===== config.mk =====
export PLATFORM = ihp-sg13g2
export DESIGN_NAME = mul_err_sweep
export DESIGN_NICKNAME = d
export VERILOG_FILES = /design/src/rtl/mul_err_sweep.sv
export SDC_FILE = /design/constraint.sdc
export NUM_CORES = 1
export LEC_CHECK = 0
export BUFFER_PORTS_ARGS = -buffer_cell sg13g2_buf_2
export CELL_PAD_IN_SITES_DETAIL_PLACEMENT = 0
export CELL_PAD_IN_SITES_GLOBAL_PLACEMENT = 1
export CORE_ASPECT_RATIO = 0.9
export CORE_MARGIN = 20
export CORE_UTILIZATION = 40
export CTS_BUF_LIST = sg13g2_buf_2 sg13g2_buf_4 sg13g2_buf_8
export DETAILED_ROUTE_END_ITERATION = 16
export PLACE_DENSITY_LB_ADDON = 0.1
export SLEW_MARGIN = 5
export SYNTH_ARGS = -nofsm -noshare
export SYNTH_HDL_FRONTEND = slang
export SYNTH_SLANG_ARGS = --single-unit
export TNS_END_PERCENT = 50

===== constraint.sdc =====
create_clock -name clk -period 2.3 [get_ports clk]
set_clock_uncertainty 0.2 [all_clocks]
set_input_delay 0.575 -clock clk [delete_from_list [all_inputs] [get_ports clk]]
set_output_delay 0.575 -clock clk [all_outputs]
set_load 0.01 [all_outputs]

===== src/rtl/mul_err_sweep.sv =====
// mul_err_sweep: exhaustive error sweep of an approximate 2x2 multiplier netlist
//
// Ports:
//   clk      in   rising-edge clock
//   rst_n    in   asynchronous active-low reset
//   start    in   begin a sweep (honoured only while idle)
//   apx_in   out  vector to the netlist, a = [1:0], b = [3:2]
//   apx_out  in   combinational netlist product for apx_in
//   busy     out  high during SWEEP and DRAIN
//   done     out  one-cycle pulse when the results are final
//   max_err  out  largest absolute error seen
//   err_sum  out  sum of absolute errors
//   err_cnt  out  number of vectors with a nonzero error
//   fail     out  some error exceeded ET
//
// Optional build macro MUL_ERR_EARLY_ABORT_EN: end the sweep right after the
// first sample whose error exceeds ET.
module mul_err_sweep #(
    parameter logic [7:0] ET = 8'd8
) (
    input  logic       clk,
    input  logic       rst_n,
    input  logic       start,
    output logic [3:0] apx_in,
    input  logic [3:0] apx_out,
    output logic       busy,
    output logic       done,
    output logic [3:0] max_err,
    output logic [7:0] err_sum,
    output logic [4:0] err_cnt,
    output logic       fail
);
    localparam logic [1:0] S_IDLE  = 2'd0;
    localparam logic [1:0] S_SWEEP = 2'd1;
    localparam logic [1:0] S_DRAIN = 2'd2;
    localparam logic [1:0] S_DONE  = 2'd3;

    logic [1:0] state_q, state_d;
    logic [3:0] apx_in_q, apx_in_d;
    logic [3:0] v_q, v_d;
    logic [3:0] o_q, o_d;
    logic       smp_q, smp_d;
    logic [3:0] max_q, max_d;
    logic [7:0] sum_q, sum_d;
    logic [4:0] cnt_q, cnt_d;
    logic       fail_q, fail_d;
    logic [3:0] exact;
    logic [4:0] diff;
    logic [3:0] err;
    logic       acc;
    logic       over;

    always_comb begin
        exact    = 4'({2'b00, v_q[1:0]} * {2'b00, v_q[3:2]});
        diff     = {1'b0, exact} - {1'b0, o_q};
        err      = diff[4] ? 4'(-diff) : diff[3:0];
        // v_q/o_q hold a valid sample only one cycle after a SWEEP cycle,
        // and samples arriving after an abort into DONE are discarded
        acc      = smp_q && (state_q == S_SWEEP || state_q == S_DRAIN);
        over     = acc && ({4'b0000, err} > ET);
        state_d  = state_q;
        apx_in_d = apx_in_q;
        max_d    = max_q;
        sum_d    = sum_q;
        cnt_d    = cnt_q;
        fail_d   = fail_q;
        v_d      = apx_in_q;
        o_d      = apx_out;
        smp_d    = state_q == S_SWEEP;
        if (state_q == S_IDLE && start) begin
            state_d  = S_SWEEP;
            apx_in_d = 4'd0;
            max_d    = 4'd0;
            sum_d    = 8'd0;
            cnt_d    = 5'd0;
            fail_d   = 1'b0;
        end else if (state_q == S_SWEEP) begin
            state_d  = apx_in_q == 4'd15 ? S_DRAIN : S_SWEEP;
            apx_in_d = apx_in_q == 4'd15 ? apx_in_q : apx_in_q + 4'd1;
        end else if (state_q == S_DRAIN) begin
            state_d = S_DONE;
        end else if (state_q == S_DONE) begin
            state_d = S_IDLE;
        end
        if (acc) begin
            max_d  = err > max_q ? err : max_q;
            sum_d  = sum_q + {4'b0000, err};
            cnt_d  = cnt_q + {4'b0000, err != 4'd0};
            fail_d = fail_q | over;
        end
`ifdef MUL_ERR_EARLY_ABORT_EN
        if (over) begin
            state_d  = S_DONE;
            apx_in_d = apx_in_q;
        end
`else
        smp_d = smp_d;
`endif
    end

    always_ff @(posedge clk or negedge rst_n) begin
        if (!rst_n) begin
            state_q  <= S_IDLE;
            apx_in_q <= 4'd0;
            v_q      <= 4'd0;
            o_q      <= 4'd0;
            smp_q    <= 1'b0;
            max_q    <= 4'd0;
            sum_q    <= 8'd0;
            cnt_q    <= 5'd0;
            fail_q   <= 1'b0;
        end else begin
            state_q  <= state_d;
            apx_in_q <= apx_in_d;
            v_q      <= v_d;
            o_q      <= o_d;
            smp_q    <= smp_d;
            max_q    <= max_d;
            sum_q    <= sum_d;
            cnt_q    <= cnt_d;
            fail_q   <= fail_d;
        end
    end

    assign apx_in  = apx_in_q;
    assign busy    = state_q == S_SWEEP || state_q == S_DRAIN;
    assign done    = state_q == S_DONE;
    assign max_err = max_q;
    assign err_sum = sum_q;
    assign err_cnt = cnt_q;
    assign fail    = fail_q;
endmodule


==> flow_metrics.tcl, run 1 <==
set metrics [dict create \
    p_leak_nw 325.6 \
    antenna_found_initial 0 \
    design.die.area_sq_um 19370 \
    tap_cells 0 \
    rrSetupSlack_ns 0.15 \
    clkTransAtPathRegs_ns 0.04 \
    cts_buffers 9 \
    tightest_slew_ns 0.2991 \
    synthFlopType "dfrbpq_1" \
    ctsHoldBuffers 0 \
    netlist_instances 268 \
    path_class "reg2reg" \
    yosys.area.top_type "dfrbpq_1" \
    rsz0062_at_grt "false" \
    startpoint "v_q[1]" \
    yosysMostFrequentCell "dfrbpq_1" \
    start_util_pct 41.59 \
    die_w_um 144.5 \
    synth_area_leaders "dfrbpq_1 41%, mux2_1 6.0%, nor2_1 5.9%, o21ai_1 4.2%, nand2_1 3.5%" \
    yosysSeqAreaShare_pct 41.14 \
    max-slew-margin-rel_pct 88.07 \
    start_kind "flop" \
    syn_nets 275 \
    cts_tree "built" \
    drive_gt1_share_pct 16.56 \
    synth_common_cells "33 x dfrbpq_1, 32 x nor2_1, 25 x inv_1, 19 x nand2_1, 18 x o21ai_1" \
    grt_first_pass_wirelength_mm 12.07 \
    syn2layout_area_growth_pct 13.25 \
    first_pass_iters 4 \
    rows 24 \
    crit_end "max_err[2]" \
    drv_fanout 0 \
    final_antenna_net_count 0 \
    timing.rr.start "v_q[1]" \
    n_antenna_cell 0 \
    vias 1901 \
    r2r_cells 11 \
    die_y_um 134.0 \
    critical_path_peak_fanout 8 \
    grt_pass1_vias 1990 \
    clock_sinks 33 \
    power_density_nw_per_um2 637.8 \
    ys_types 32 \
    io_pins 31 \
    irDropWorstVdd_v 0.004520 \
    drv_slew 0 \
    h-tree-depth 3 \
    drt-initial-drc-count 108 \
    io_buffers 30 \
    overflow 0 \
    hp-class "reg2reg" \
    fillers 610 \
    gp_congestion 0.4883 \
    fin_setup_tns_ns 0 \
    worstPathArrival_ns 2.05 \
    drt-wirelength-per-cell_um 22.62 \
    avgSynthCellArea_sq_um 14.66 \
    grt_max_degree 9 \
    r2r_end "max_err[2]" \
    cp.required_ns 2.20 \
    clock.fmax_mhz 464.9 \
    yosysTopAreaCellShare_pct 41.14 \
    hold_viol 0 \
    grt_usage_pct 5.481 \
    yosysWarnings 1 \
    p_total_mw 2.839 \
    drc 0 \
    final.period_utilization_pct 93.52 \
    drv_cap 0 \
    core_sq_um 9449 \
    outcome "finished, final reports clean" \
    cts.path.max_buffers 2 \
    cts_root_buffer "buf_4" \
    fin_nets 328 \
    routed_wl_mm 7.373 \
    ys_ff_latch 33 \
    critPathCaptureType "flop" \
    viasPerCell 5.831 \
    min_period_ns 2.151 \
    setup_violations 0 \
    synth_area_sq_um 3930 \
    worstSkewPairLatency_ns 0.22 \
    place_hpwl_mm 5.873 \
]
-- registers in the layout, indices dropped and copies added (netlist names), 2 cells and up --
signal / cells
max_err: 4
state_q: 2
apx_in: 4
v_q: 4
err_cnt: 5
o_q: 4
err_sum: 8
-- where the power goes --
part	switching, mW	internal [mW]	total [mW]
sequential	0.148	1.10	1.25
clock	0.137	0.152	0.290
combinational	0.707	0.597	1.30
-- through the flow --
| step | hold slack [ns] | setup slack, ns | instances | area [sq um] | utilization [%] |
|---|---|---|---|---|---|
| 3_5_place_dp | 0.03017 | 0.07673 | 309 | 4246 | 44.93 |
| 5_1_grt | 0.06736 | 0.006139 | 326 | 4451 | 47.10 |
| 2_1_floorplan | 0.03634 | 0.3372 | 268 | 3930 | - |
| 3_3_place_gp | 0.03143 | 0.1196 | 309 | 4246 | 44.93 |
| 6_report | 0.04055 | 0.1490 | 326 | 4451 | 47.10 |
| 4_1_cts | 0.04575 | 0.06799 | 325 | 4414 | 46.72 |
-- final cells by class --
| class | instances | area [sq um] | share of cell area, % |
|---|---|---|---|
| clock buffers | 9 | 130.6 | 2.935 |
| clock inverters | 7 | 38.10 | 0.8561 |
| inverters | 25 | 136.1 | 3.057 |
| multi-input cells | 199 | 2079 | 46.72 |
| flip-flops and latches | 33 | 1617 | 36.32 |
| repair buffers | 53 | 450.0 | 10.11 |
-- worst min-delay path by stage --
stage	startpoint	endpoint	slack, ns	cells after the start
after floorplan	apx_in[2]	v_q[2]	0.04	0
after global placement	apx_in[2]	v_q[2]	0.03	0
after detailed placement	apx_in[2]	v_q[2]	0.03	0
after CTS	apx_in[2]	v_q[2]	0.05	0
after global routing	apx_in[2]	v_q[2]	0.07	0
final	apx_in[2]	v_q[2]	0.04	0
-- kinds of logic (layout without fill, tap and decap cells) --
family | Yosys count | in the layout | share of synthesized area, %
flops | 33 | 33 | 41.14
mux | 13 | 13 | 6.002
buf+inv | 36 | 94 | 6.602
simple gates | 125 | 125 | 29.04
compound gates | 49 | 49 | 12.78
xor+xnor | 12 | 12 | 4.432
-- layout by cell type (no fill, tap or decap) --
| master | count |
|---|---|
| nand3b_1 | 5 |
| a22oi_1 | 7 |
| nor4_1 | 4 |
| and3_2 | 1 |
| inv_1 | 32 |
| nor2_1 | 32 |
| buf_2 | 36 |
| xnor2_1 | 9 |
| a21oi_1 | 15 |
| nand2b_1 | 10 |
| nand3_1 | 9 |
| nor4_2 | 3 |
| nor3_1 | 10 |
| a221oi_1 | 5 |
| nand2_1 | 19 |
| buf_4 | 9 |
| dfrbpq_1 | 33 |
| and2_1 | 10 |
| nor3_2 | 3 |
| nand4_1 | 3 |
| o21ai_1 | 18 |
| a21o_1 | 2 |
| xor2_1 | 3 |
| or3_1 | 4 |
| and3_1 | 3 |
| nor2b_1 | 4 |
| mux2_1 | 13 |
| buf_1 | 17 |
| or2_1 | 4 |
| or4_1 | 1 |
| a21oi_2 | 2 |
-- metal layers --
layer | wire length, um | up-vias | GRT usage [%]
Metal1 | - | 1051 | -
Metal2 | 3908 | 834 | 13.92
Metal3 | 3326 | 16 | 8.725
Metal4 | 137 | 0 | 0
Metal5 | 0 | - | 0
-- timing repair --
action	4_1_cts	5_1_grt
setup buffers	0	1
endpoints found under the setup margin	0	9
gates resized for setup	0	4
-- worst max-delay path, cell delays in order, from the launching register on --
cell and delay [ns]:
dfrbpq_1 0.27, buf_2 0.17, nand3b_1 0.10, o21ai_1 0.06, a221oi_1 0.24, xnor2_1 0.17, mux2_1 0.14, nand2_1 0.08
a21o_1 0.13, a21oi_1 0.07, o21ai_1 0.20, mux2_1 0.20
No activity file was read; power rests on OpenSTA's default activity.
==> inputs of run 2 (changes only) <==
--- a/config.mk
+++ b/config.mk
@@ -11,7 +11,7 @@
 export CORE_ASPECT_RATIO = 0.9
 export CORE_MARGIN = 20
 export CORE_UTILIZATION = 40
-export CTS_BUF_LIST = sg13g2_buf_2 sg13g2_buf_4 sg13g2_buf_8
+export CTS_BUF_LIST = sg13g2_buf_8
 export DETAILED_ROUTE_END_ITERATION = 16
 export PLACE_DENSITY_LB_ADDON = 0.1
 export SLEW_MARGIN = 5
==> flow_metrics.tcl, run 2 (synthesis results as in run 1) <==
set metrics [dict create \
    h-tree-depth 3 \
    syn2layout_area_growth_pct 14.96 \
    vias 1929 \
    multiInputGateArea_sq_um 2065 \
    final_common_cell "buf_2" \
    path_class "reg2reg" \
    outcome "finished, final reports clean" \
    place_hpwl_mm 5.873 \
    cts_buffers 9 \
    place_area_sq_um 4246 \
    final_area_sq_um 4518 \
    cts_root_buffer "buf_8" \
    p_total_mw 3.004 \
    holdWs_ns 0.03543 \
    drv_slew 0 \
    worstPathArrival_ns 2.00 \
    drv_cap 0 \
    die_w_um 144.5 \
    worstSkewPairLatency_ns 0.17 \
    power_density_nw_per_um2 664.9 \
    io_pins 31 \
    irDropWorstVdd_v 0.005120 \
    ctsHoldBuffers 0 \
    layout_common_cells "36 x buf_2, 33 x dfrbpq_1, 32 x inv_1, 32 x nor2_1, 19 x nand2_1" \
    worst_slack_ns 0.1515 \
    hp-class "reg2reg" \
    rows 24 \
    stdcell_count 326 \
    critPathCaptureType "flop" \
    clock.fmax_mhz 465.4 \
    io_buffers 30 \
    fin_setup_tns_ns 0 \
    grt_use_metal4_pct 0 \
    die_y_um 134.0 \
    startpoint "v_q[1]" \
    cts.path.max_buffers 2 \
    grt_pass1_vias 1967 \
    utilization_pct 47.81 \
    final_antenna_net_count 0 \
    grtUsagemetal2_pct 14.47 \
    tightest_slew_ns 0.3027 \
    gp_congestion 0.4883 \
    viasPerCell 5.917 \
    drt-wirelength-per-cell_um 22.66 \
    min_period_ns 2.149 \
    cts_tree "built" \
    largest_reg_flops 8 \
    dpl.cell_count 309 \
    critical_path_peak_fanout 8 \
    drt-initial-drc-count 104 \
    grt_usage_pct 5.471 \
    drv_fanout 0 \
    crit_chain "buf_2 > nand3b_1 > o21ai_1 > a221oi_1 > xnor2_1 > mux2_1 > nand2_1 > a21o_1 > a21oi_1 > o21ai_1 > mux2_1" \
    slowest_delay_ns 0.26 \
    core_sq_um 9449 \
    final.period_utilization_pct 93.41 \
    start_kind "flop" \
    n_antenna_cell 0 \
    start_util_pct 41.59 \
    final-seq-area_sq_um 1617 \
    drive_gt1_share_pct 15.95 \
    max-slew-margin-rel_pct 87.93 \
    fin_nets 328 \
    tap_cells 0 \
    cp.required_ns 2.15 \
    design.die.area_sq_um 19370 \
    overflow 0 \
    holdCritStartpoint "apx_in[2]" \
    grt_max_degree 9 \
    setup_violations 0 \
    fillers 606 \
    grt_first_pass_wirelength_mm 12.01 \
    busiest_layer "Metal2" \
    dp_worst_setup_slack_ns 0.07673 \
    timing.rr.start "v_q[1]" \
    rsz0062_at_grt "false" \
    first_pass_iters 4 \
    hold_viol 0 \
    clkTransAtPathRegs_ns 0.03 \
    p_leak_nw 324.2 \
    clock_sinks 33 \
    cp_slowest_cell "dfrbpq_1" \
    use_metal3_pct 8.296 \
    routed_wl_mm 7.387 \
    antenna_found_initial 0 \
    drc 0 \
]
[run 2: cell count changes in the layout (fill, tap and decap cells not counted)]
cell / previous run / this run
buf_4: 9 / 0
buf_8: 0 / 9
nor3_1: 10 / 12
nor3_2: 3 / 1
[run 2: area by class of cell]
class	count	share of cell area, %
multi-input cells	199	45.70
flip-flops and latches	33	35.78
repair buffers	53	9.960
clock buffers	9	4.699
inverters	25	3.012
clock inverters	7	0.8434
[run 2: final timing paths]
check,end,slack [ns],cells after the start
setup reg to reg,max_err[2],0.15,11
hold / removal,v_q[2],0.04,0
hold reg to reg,v_q[2],0.04,0
min in group asynchronous,fail,0.42,1
setup / recovery,max_err[2],0.15,11
max in group asynchronous,o_q[0],1.07,3
[run 2: timing repair]
action / CTS / global route
resized for setup: 0 / 2
setup buffers: 0 / 1
setup endpoints to repair: 0 / 9
[run 2: power breakdown]
group          switching [mW]  internal [mW]
Combinational           0.703          0.595
Clock                   0.163          0.296
Sequential              0.147           1.10
Total                    1.01           1.99
[run 2: critical path, delay by kind of cell, from the launching register on]
kind	cells	cell delay (ns)
flip-flops	1	0.26
multiplexers	2	0.34
AO/OA/AOI/OAI	5	0.70
XOR/XNOR	1	0.17
buffers and inverters	1	0.17
AND/OR/NAND/NOR	2	0.18
[run 2: metal layers]
| metal | up-vias | wire (um) |
|---|---|---|
| Metal1 | 1050 | - |
| Metal2 | 859 | 3969 |
| Metal3 | 20 | 3338 |
| Metal4 | 0 | 79 |
| Metal5 | - | 0 |
==> inputs of run 3 (changes only) <==
--- a/config.mk
+++ b/config.mk
@@ -10,10 +10,11 @@
 export CELL_PAD_IN_SITES_GLOBAL_PLACEMENT = 1
 export CORE_ASPECT_RATIO = 0.9
 export CORE_MARGIN = 20
-export CORE_UTILIZATION = 40
+export CORE_UTILIZATION = 45
 export CTS_BUF_LIST = sg13g2_buf_8
 export DETAILED_ROUTE_END_ITERATION = 16
 export PLACE_DENSITY_LB_ADDON = 0.1
+export SKIP_CTS_REPAIR_TIMING = 1
 export SLEW_MARGIN = 5
 export SYNTH_ARGS = -nofsm -noshare
 export SYNTH_HDL_FRONTEND = slang
==> flow_metrics.tcl, run 3 (synthesis results as in run 1) <==
set metrics [dict create \
    start_util_pct 48.26 \
    critical_path_peak_fanout 7 \
    die_y_um 128.7 \
    tightest_slew_ns 0.3063 \
    clkTransAtPathRegs_ns 0.03 \
    p_int_mw 2.001 \
    drv_fanout 0 \
    holdPathEnd "v_q[2]" \
    wl_metal4_um 79 \
    drv_slew 0 \
    p_leak_nw 247.5 \
    worstSkewPairLatency_ns 0.17 \
    metal3_length_mm 3.351 \
    antenna_found_initial 0 \
    clock_sinks 33 \
    grt_max_degree 9 \
    p_sw_share_pct 33.43 \
    drv_cap 0 \
    io_pins 31 \
    hold_depth 0 \
    r2r_cells 11 \
    final-seq-area_sq_um 1617 \
    critPathCaptureType "flop" \
    drt-wirelength-per-cell_um 22.05 \
    power_density_nw_per_um2 663.5 \
    holdWs_ns 0.03319 \
    io_buffers 30 \
    design.die.area_sq_um 17820 \
    cts.path.max_buffers 2 \
    rrSetupSlack_ns 0.13 \
    worstPathArrival_ns 2.02 \
    tap_cells 0 \
    timing.rr.start "v_q[2]" \
    cts_buffers 9 \
    cts_root_buffer "buf_8" \
    p_total_mw 3.006 \
    h-tree-depth 3 \
    outcome "finished, final reports clean" \
    n_antenna_cell 0 \
    grt_usage_pct 5.971 \
    multiInputGateArea_sq_um 2061 \
    start_kind "flop" \
    min_period_ns 2.167 \
    combPwrFrac_pct 43.1 \
    rows 22 \
    core_sq_um 8143 \
    drc 0 \
    setup_violations 0 \
    sequentialPowerShare_pct 41.3 \
    place_hpwl_mm 5.625 \
    grt_pass1_vias 1971 \
    cp.required_ns 2.15 \
    r2r_end "max_err[0]" \
    final_antenna_net_count 0 \
    grt_first_pass_wirelength_mm 11.96 \
    path_class "reg2reg" \
    startpoint "v_q[2]" \
    viasPerCell 5.869 \
    overflow 0 \
    clkPwrFrac_pct 15.6 \
    routed_wl_mm 7.231 \
    dpl.cell_count 312 \
    vias 1925 \
    drive_gt1_share_pct 15.55 \
    layout_common_cells "33 x dfrbpq_1, 33 x buf_2, 32 x inv_1, 31 x nor2_1, 21 x buf_1" \
    metal2Wirelength_mm 3.801 \
    max-slew-margin-rel_pct 87.79 \
    fillers 480 \
    syn2layout_area_growth_pct 15.28 \
    hold_viol 0 \
    final.period_utilization_pct 94.22 \
    stdcell_count 328 \
    gp_congestion 0.5004 \
    clock.fmax_mhz 461.4 \
    first_pass_iters 4 \
    drt-initial-drc-count 83 \
    holdCritStartpoint "apx_in[2]" \
    cts_tree "built" \
    switching_power_mw 1.005 \
    irDropWorstVdd_v 0.005057 \
    fin_nets 330 \
    largest_reg_flops 8 \
    fin_setup_tns_ns 0 \
    rsz0062_at_grt "false" \
    hp-class "reg2reg" \
    die_w_um 138.5 \
    utilization_pct 55.64 \
]
## run 3: per-stage QoR
stage	worst slack [ns]	area, sq um
2_1_floorplan	0.3372	3930
3_5_place_dp	0.07550	4271
6_report	0.1329	4531
4_1_cts	0.08284	4521
5_1_grt	0.009271	4531
3_3_place_gp	0.1204	4271
## run 3: worst max path at each step
| stage | slack [ns] | end |
|---|---|---|
| after detailed placement | 0.08 | max_err[1] |
| after CTS | 0.08 | max_err[0] |
| after floorplan | 0.34 | max_err[0] |
| after global placement | 0.12 | max_err[1] |
| final | 0.13 | max_err[0] |
| after global routing | 0.009 | max_err[1] |
## run 3: area by class of cell
type	instances	share of cell area, %
clock buffer	9	4.686
clock inverter	7	0.8410
inverter	25	3.004
multi-input combinational	199	45.49
sequential	33	35.68
timing repair buffer	55	10.29
## run 3: metal layers
metal | vias up | part of all wire (%) | global-route usage [%]
Metal5 | - | 0 | 0
Metal4 | 0 | 1.1 | 0
Metal1 | 1060 | - | -
Metal3 | 25 | 46 | 10.17
Metal2 | 840 | 53 | 14.29
## run 3: critical path, stage by stage, from the launching register on
cell and delay (ns):
dfrbpq_1 0.25, buf_1 0.15, nand2_2 0.12, and3_1 0.13
nor4_2 0.28, nor2_1 0.12, mux2_1 0.14, nand2_1 0.08
a21o_1 0.14, a21oi_1 0.07, o21ai_1 0.20, mux2_1 0.20
## run 3: power groups by stage
| stage | clock, mW | combinational [mW] | sequential (mW) |
|---|---|---|---|
| after floorplan | 0 | 0.942 | 1.24 |
| after global placement | 0 | 1.28 | 1.25 |
| after detailed placement | 0 | 1.29 | 1.25 |
| after CTS | 0.479 | 1.30 | 1.25 |
| after global routing | 0.504 | 1.45 | 1.27 |
| final | 0.469 | 1.30 | 1.24 |
